### config.mk
export PLATFORM = asap7
export DESIGN_NAME = audio_sample_scheduler_flat
export DESIGN_NICKNAME = d
export VERILOG_FILES = /design/src/rtl/audio_sample_scheduler_if.sv /design/src/rtl/audio_sample_scheduler.sv /design/src/flat_wrapper.sv
export SDC_FILE = /design/constraint.sdc
export NUM_CORES = 2
export LEC_CHECK = 0
export ABC_AREA = 1
export BUFFER_PORTS_ARGS = -buffer_cell BUFx4_ASAP7_75t_R
export CAP_MARGIN = 0
export CORE_ASPECT_RATIO = 0.7
export CORE_MARGIN = 1
export CORE_UTILIZATION = 65
export CORNER = TC
export CTS_BUF_LIST = BUFx4_ASAP7_75t_R BUFx8_ASAP7_75t_R BUFx16f_ASAP7_75t_R
export CTS_CLUSTER_SIZE = 10
export DETAILED_ROUTE_END_ITERATION = 10
export PLACE_DENSITY = 0.84
export SKIP_CTS_REPAIR_TIMING = 1
export SYNTH_ARGS = -nofsm -noshare
export SYNTH_HDL_FRONTEND = slang
export SYNTH_SLANG_ARGS = --single-unit
export TNS_END_PERCENT = 10
### constraint.sdc
# times in ps, capacitances in fF
create_clock -name clk -period 1390 [get_ports clk]
set_clock_uncertainty 5 [all_clocks]
set_input_delay 278 -clock clk [delete_from_list [all_inputs] [get_ports clk]]
set_output_delay 278 -clock clk [all_outputs]
set_load 2 [all_outputs]
### src/rtl/audio_sample_scheduler_if.sv
// Sample-stream bundle between the UART sample receiver/host side and the playback scheduler.
// Latency: none, this is wiring only.
// Backpressure: rx_hold is the only flow control back toward the sample source.
interface audio_sample_scheduler_if #(
    parameter int ADDR_W = 8
);
    logic              stream_en;
    logic [15:0]       rx_sample;
    logic              rx_valid;
    logic [15:0]       sample_out;
    logic              sample_strobe;
    logic              playing;
    logic              rx_hold;
    logic [ADDR_W:0]   fifo_level;
    logic [7:0]        underrun_cnt;
    logic [7:0]        overflow_cnt;

    // Source / observer side: drives control and samples, watches playback status.
    modport master (
        output stream_en,
        output rx_sample,
        output rx_valid,
        input  sample_out,
        input  sample_strobe,
        input  playing,
        input  rx_hold,
        input  fifo_level,
        input  underrun_cnt,
        input  overflow_cnt
    );

    // Scheduler side.
    modport slave (
        input  stream_en,
        input  rx_sample,
        input  rx_valid,
        output sample_out,
        output sample_strobe,
        output playing,
        output rx_hold,
        output fifo_level,
        output underrun_cnt,
        output overflow_cnt
    );
endinterface

### src/rtl/audio_sample_scheduler.sv
// Buffers received audio samples in a FIFO and releases one per sample period (STOP/FILL/PLAY).
// Latency: sample_out/sample_strobe appear 1 clk after the internal tick; a push lands 1 clk after rx_valid rises.
// Backpressure: none toward the DAC; the host is paused via rx_hold (hysteresis), excess pushes are dropped and counted.
module audio_sample_scheduler #(
    parameter int SAMPLE_DIV = 612,
    parameter int ADDR_W     = 8,
    parameter int PREFILL    = 128,
    parameter int HIGH_WATER = 224,
    parameter int LOW_WATER  = 64
) (
    input  logic clk,
    input  logic rst,
    audio_sample_scheduler_if.slave bus
);
    localparam int DEPTH = 1 << ADDR_W;
    localparam int LVL_W = ADDR_W + 1;
    localparam int CNT_W = $clog2(SAMPLE_DIV);

    localparam logic [LVL_W-1:0] LVL_FULL    = LVL_W'(DEPTH);
    localparam logic [LVL_W-1:0] LVL_PREFILL = LVL_W'(PREFILL);
    localparam logic [LVL_W-1:0] LVL_HIGH    = LVL_W'(HIGH_WATER);
    localparam logic [LVL_W-1:0] LVL_LOW     = LVL_W'(LOW_WATER);
    localparam logic [CNT_W-1:0] TICK_LAST   = CNT_W'(SAMPLE_DIV - 1);

    typedef enum logic [1:0] {
        ST_STOP = 2'd0,
        ST_FILL = 2'd1,
        ST_PLAY = 2'd2
    } state_t;

    state_t             state;
    logic [CNT_W-1:0]   tick_cnt;
    logic               rx_valid_q;
    logic [15:0]        mem [DEPTH];
    logic [ADDR_W-1:0]  wr_ptr;
    logic [ADDR_W-1:0]  rd_ptr;
    logic [LVL_W-1:0]   level;
    logic [15:0]        sample_out_q;
    logic               strobe_q;
    logic               playing_q;
    logic               rx_hold_q;
    logic [7:0]         underrun_q;
    logic [7:0]         overflow_q;

    logic               tick;
    logic               rx_rise;
    logic               push_req;
    logic               push;
    logic               pop;
    logic               drop;
    logic [LVL_W-1:0]   level_nxt;

    // Per-cycle decisions: tick, push/pop acceptance and the resulting FIFO level.
    always_comb begin
        tick     = (tick_cnt == TICK_LAST);
        rx_rise  = bus.rx_valid && !rx_valid_q;
        push_req = bus.stream_en && rx_rise && (state != ST_STOP);
        pop      = 1'b0;
        if (bus.stream_en && tick) begin
            case (state)
                ST_FILL: pop = (level >= LVL_PREFILL);
                ST_PLAY: pop = (level != '0);
                default: pop = 1'b0;
            endcase
        end
        // A full FIFO still takes the push when the same cycle frees a slot.
        push      = push_req && ((level != LVL_FULL) || pop);
        drop      = push_req && !push;
        level_nxt = level + LVL_W'(push) - LVL_W'(pop);
    end

    // Sample storage; no reset needed since level/pointers define what is valid.
    always_ff @(posedge clk) begin
        if (push) begin
            mem[wr_ptr] <= bus.rx_sample;
        end
    end

    // Playback sequencer, FIFO bookkeeping, flow control and saturating counters.
    always_ff @(posedge clk or posedge rst) begin
        if (rst) begin
            state        <= ST_STOP;
            tick_cnt     <= '0;
            rx_valid_q   <= 1'b0;
            wr_ptr       <= '0;
            rd_ptr       <= '0;
            level        <= '0;
            sample_out_q <= '0;
            strobe_q     <= 1'b0;
            playing_q    <= 1'b0;
            rx_hold_q    <= 1'b0;
            underrun_q   <= '0;
            overflow_q   <= '0;
        end else begin
            tick_cnt   <= tick ? '0 : tick_cnt + CNT_W'(1);
            rx_valid_q <= bus.rx_valid;
            strobe_q   <= tick;

            if (drop && (overflow_q != 8'hFF)) begin
                overflow_q <= overflow_q + 8'd1;
            end

            if (!bus.stream_en) begin
                // Stopping discards everything buffered and silences the output.
                state        <= ST_STOP;
                playing_q    <= 1'b0;
                wr_ptr       <= '0;
                rd_ptr       <= '0;
                level        <= '0;
                rx_hold_q    <= 1'b0;
                sample_out_q <= '0;
            end else begin
                level <= level_nxt;
                if (push) begin
                    wr_ptr <= wr_ptr + ADDR_W'(1);
                end
                if (pop) begin
                    rd_ptr <= rd_ptr + ADDR_W'(1);
                end

                if (level_nxt >= LVL_HIGH) begin
                    rx_hold_q <= 1'b1;
                end else if (level_nxt <= LVL_LOW) begin
                    rx_hold_q <= 1'b0;
                end

                case (state)
                    ST_STOP: begin
                        state <= ST_FILL;
                        if (tick) begin
                            sample_out_q <= '0;
                        end
                    end
                    ST_FILL: begin
                        if (tick) begin
                            if (pop) begin
                                // The tick that ends prefill already plays the head sample.
                                state        <= ST_PLAY;
                                playing_q    <= 1'b1;
                                sample_out_q <= mem[rd_ptr];
                            end else begin
                                sample_out_q <= '0;
                            end
                        end
                    end
                    ST_PLAY: begin
                        if (tick) begin
                            if (pop) begin
                                sample_out_q <= mem[rd_ptr];
                            end else begin
                                // Ran dry: emit silence and rebuild the prefill cushion.
                                state        <= ST_FILL;
                                playing_q    <= 1'b0;
                                sample_out_q <= '0;
                                if (underrun_q != 8'hFF) begin
                                    underrun_q <= underrun_q + 8'd1;
                                end
                            end
                        end
                    end
                    default: begin
                        state     <= ST_STOP;
                        playing_q <= 1'b0;
                    end
                endcase
            end
        end
    end

    assign bus.sample_out    = sample_out_q;
    assign bus.sample_strobe = strobe_q;
    assign bus.playing       = playing_q;
    assign bus.rx_hold       = rx_hold_q;
    assign bus.fifo_level    = level;
    assign bus.underrun_cnt  = underrun_q;
    assign bus.overflow_cnt  = overflow_q;

endmodule
### src/flat_wrapper.sv
// flat-port wrapper written by rule: the top's interface ports become plain ports
module audio_sample_scheduler_flat 
#(
    parameter int SAMPLE_DIV = 612,
    parameter int ADDR_W     = 8,
    parameter int PREFILL    = 128,
    parameter int HIGH_WATER = 224,
    parameter int LOW_WATER  = 64
)
  (clk, rst, bus_stream_en, bus_rx_sample, bus_rx_valid, bus_sample_out, bus_sample_strobe, bus_playing, bus_rx_hold, bus_fifo_level, bus_underrun_cnt, bus_overflow_cnt);
  audio_sample_scheduler_if #(.ADDR_W(ADDR_W)) bus_i ();
  input  logic clk;
  input  logic rst;
  input wire logic [$bits(bus_i.stream_en)-1:0] bus_stream_en;
  input wire logic [$bits(bus_i.rx_sample)-1:0] bus_rx_sample;
  input wire logic [$bits(bus_i.rx_valid)-1:0] bus_rx_valid;
  output wire logic [$bits(bus_i.sample_out)-1:0] bus_sample_out;
  output wire logic [$bits(bus_i.sample_strobe)-1:0] bus_sample_strobe;
  output wire logic [$bits(bus_i.playing)-1:0] bus_playing;
  output wire logic [$bits(bus_i.rx_hold)-1:0] bus_rx_hold;
  output wire logic [$bits(bus_i.fifo_level)-1:0] bus_fifo_level;
  output wire logic [$bits(bus_i.underrun_cnt)-1:0] bus_underrun_cnt;
  output wire logic [$bits(bus_i.overflow_cnt)-1:0] bus_overflow_cnt;
  assign bus_i.stream_en = bus_stream_en;
  assign bus_i.rx_sample = bus_rx_sample;
  assign bus_i.rx_valid = bus_rx_valid;
  assign bus_sample_out = bus_i.sample_out;
  assign bus_sample_strobe = bus_i.sample_strobe;
  assign bus_playing = bus_i.playing;
  assign bus_rx_hold = bus_i.rx_hold;
  assign bus_fifo_level = bus_i.fifo_level;
  assign bus_underrun_cnt = bus_i.underrun_cnt;
  assign bus_overflow_cnt = bus_i.overflow_cnt;
  audio_sample_scheduler #(.SAMPLE_DIV(SAMPLE_DIV), .ADDR_W(ADDR_W), .PREFILL(PREFILL), .HIGH_WATER(HIGH_WATER), .LOW_WATER(LOW_WATER)) u_core (.clk(clk), .rst(rst), .bus(bus_i));
endmodule
==> results.py <==
metrics = {
    "global_routing": {
        "first_global_vias": 167942,
        "grt_pass1_wl_um": 103000,
        "overflow": 0,
        "grt.total_usage_pct": 18.19,
        "grt_max_degree": 142,
    },
    "setup_path": {
        "cp_cell_sequence": "BUFx4 -> INVx1 -> NOR3x1 -> OAI21x1 -> AOI21x1 -> BUFx3 -> AND3x4 -> AND3x4 -> BUFx3 -> NAND2x2 -> NOR2x1 -> AO21x1",
        "worst_setup_path_end_kind": "register",
        "critPathLaunchType": "primary input",
        "slowest_delay_ps": 124,
        "worst-setup-path-type": "in2reg",
        "critPathMaxFanout": 64,
        "slowest_stage": "NAND2x2",
        "crit_required_ps": 1506,
        "worstPathArrival_ps": 1029,
    },
    "yosys": {
        "synth_common_cells": "4,237 x AO21x1, 4,096 x DFFHQNx1, 2,786 x NOR2x1",
        "syn_inst": 21516,
        "synth-simple-area-share_pct": 15.87,
        "synth-compound-area-share_pct": 31.53,
        "yosys.area_share.adder_pct": 0,
        "synth_cell_types": 47,
        "synth_top_area_share_pct": 42.89,
        "synth_area_per_cell_sq_um": 0.1294,
        "async_flop_share_pct": 1.751,
        "synth_largest_area_cell": "DFFHQNx1",
        "syn_area_sq_um": 2785,
        "synth-seq-cells": 4169,
        "yosys-top-cells-area": "DFFHQNx1 43%, AO21x1 13%, OA21x2 8.8%",
        "yosysSeqAreaShare_pct": 43.89,
        "ys_warn_count": 1,
        "synth_comb_area_leader": "compound AO/OA/AOI/OAI gates",
        "yosys_most_used_dff": "DFFHQNx1",
        "synthXorXnorAreaFrac_pct": 0.1901,
        "synth.most_common_cell": "AO21x1",
    },
    "status": {
        "violations": "max-slew violations",
        "status": "finished with violations",
    },
    "power_and_ir_drop": {
        "switching_share_pct": 21.83,
        "vdd_drop_max_mv": 1.863,
        "p_int_mw": 5.978,
        "power_mw": 7.651,
        "p_sw_mw": 1.670,
        "p_per_area_nw_per_um2": 2694,
        "p_comb_share_pct": 3.7,
        "p_leak_nw": 3039,
        "pwr-share-seq_pct": 47.2,
        "pwr-share-clk_pct": 49.1,
    },
    "route": {
        "drt-m2-wl_um": 22930,
        "drt_first_pass_iters": 6,
        "drt.antenna.violating_nets": 0,
        "wirelength_um": 72200,
        "highest_layer": "M7",
        "routed-wl-m3_um": 31040,
        "drc_errors": 0,
        "wl_per_cell_um": 3.418,
        "wl_m4_um": 16080,
        "via_per_inst": 9.298,
        "drt-initial-drc-count": 5381,
        "vias": 196386,
    },
    "clock_tree": {
        "numCtsBuffers": 454,
        "clkSinkCount": 4169,
        "htree_levels": 5,
        "clk_pin_slew_ps": 12,
        "cts_tree": "built",
        "cts_buffer_depth": 4,
        "cts-root-buf": "BUFx16f",
        "clock_latency_ps": 147,
    },
    "worst_hold_path": {
        "hold_path.class": "reg2reg",
    },
    "sta": {
        "rsz0062_at_grt": "false",
        "setup_ws_ps": 476.5,
        "slew_headroom_pct": -6.988,
        "period_needed_ps": 913.5,
        "setup_viol": 0,
        "tns_ps": 0,
        "finalMaxSlewViolations": 15,
        "finalHoldViolations": 0,
        "post-route-period-util_pct": 65.72,
        "clock.fmax_mhz": 1095,
        "fin_hold_ws_ps": 52.43,
        "tightest_slew_ps": 342.4,
    },
    "die": {
        "core_sq_um": 4265,
        "die-area_sq_um": 4554,
        "die_h_um": 56.76,
        "io-pin-count": 64,
        "fp.dieW_um": 80.23,
        "start_util_pct": 65.30,
        "placementRows": 202,
    },
    "placed_design": {
        "place_ws_ps": 393.4,
        "globalplace.congestion": 0.6120,
        "hpwlAfterDp_um": 42020,
        "port_buffers": 63,
    },
    "layout": {
        "nets": 20387,
        "n_fill_cell": 20213,
        "num_antenna_cells": 0,
        "drive_gt1_share_pct": 20.60,
        "area_growth_pct": 1.983,
    },
    "job": {
        "max-cap-violations": 0,
    },
}
-- path summary, 6_finish.rpt --
check	from	end	slack, ps	cells past startpoint
min in group asynchronous	rst	u_core.bus.sample_out[12]	170	2
worst max-delay path	bus_stream_en	u_core.mem[4][3]	477	12
max in group asynchronous	rst	u_core.bus.overflow_cnt[3]	1059	3
worst max register to register	u_core.rd_ptr[0]	u_core.bus.sample_out[5]	520	13
worst min-delay path	u_core.bus.underrun_cnt[7]	u_core.bus.underrun_cnt[7]	52	1
worst min register to register	u_core.bus.underrun_cnt[7]	u_core.bus.underrun_cnt[7]	52	1
-- worst max-delay path, delay by kind of cell --
| family | cells | cell delay (ps) |
|---|---|---|
| buf+inv | 4 | 228 |
| compound gates | 3 | 75 |
| simple gates | 5 | 322 |
-- area by class of cell --
cell class,count,area [sq um],share of cell area (%)
Sequential cell,4169,1222,43.03
Multi-Input combinational cell,13649,1325,46.66
Timing Repair Buffer,407,42.02,1.480
Tap cell,710,20.70,0.7291
Clock inverter,22,5.832,0.2054
Tie cell,73,3.193,0.1124
Clock buffer,479,149.3,5.256
Inverter,1613,71.65,2.523
-- flip-flops by register name, indices dropped and copies added, names as in the netlist --
signal	flops
u_core.mem	4096
u_core.bus.sample_out	16
u_core.tick_cnt	10
u_core.bus.fifo_level	9
u_core.bus.overflow_cnt	8
u_core.bus.underrun_cnt	8
u_core.rd_ptr	8
u_core.wr_ptr	8
u_core.state	2
u_core.bus.playing	1
u_core.bus.rx_hold	1
u_core.bus.sample_strobe	1
u_core.rx_valid_q	1
-- logic make-up (layout without fill, tap and decap cells) --
| kind of cell | Yosys count | count (layout) |
|---|---|---|
| other | 1 | 73 |
| AOI/OAI and AO/OA | 8685 | 8685 |
| xor gates and xnor gates | 33 | 33 |
| and+or+nand+nor | 4931 | 4931 |
| buffers and inverters | 3697 | 2521 |
| DFF | 4169 | 4169 |
-- power by group through the flow --
| stage | combinational [mW] | sequential, mW | clock [mW] |
|---|---|---|---|
| after global routing | 0.292 | 3.61 | 3.85 |
| after detailed placement | 0.278 | 3.69 | 0 |
| after global placement | 0.277 | 3.69 | 0 |
| after floorplan | 0.224 | 3.69 | 0 |
| after CTS | 0.279 | 3.61 | 3.72 |
| final | 0.286 | 3.61 | 3.75 |
-- placed cells by master (no fill, tap or decap), drive strengths merged --
master     instances
OR3              169
OAI21            336
AOI21            370
AO31               1
OA221             14
DFFHQN          4096
OR2                2
AOI211            13
CKINVDC           10
AO221            605
AO21            4460
NAND2           1584
INV             1625
NOR2            2829
OR5                3
AND2              70
XOR2              28
XNOR2              5
AOI221            70
OA211            381
OA21            2411
OR4                6
AND4               2
AND5               5
AO22               9
OAI22              5
AO32               2
DFFASRHQN         73
NAND3              8
AND3             236
BUF              886
TIEHI             73
NOR3              17
AOI22              4
OA22               4
-- per-layer routing --
metal  vias up  track usage [%]
M5          88            3.262
M4        1745            9.880
M6           6                0
M3       19061            33.14
M1       69476                -
M2      106010            43.75
M7           -                0
-- per-stage QoR --
| step | util (%) | instances | area (sq um) |
|---|---|---|---|
| 3_5_place_dp | 62.94 | 20620 | 2684 |
| 3_3_place_gp | 62.94 | 20620 | 2684 |
| 6_report | 66.59 | 21122 | 2840 |
| 2_1_floorplan | - | 21588 | 2788 |
| 5_1_grt | 66.59 | 21122 | 2840 |
| 4_1_cts | 66.58 | 21121 | 2839 |
(Power assumes the default switching activity.)
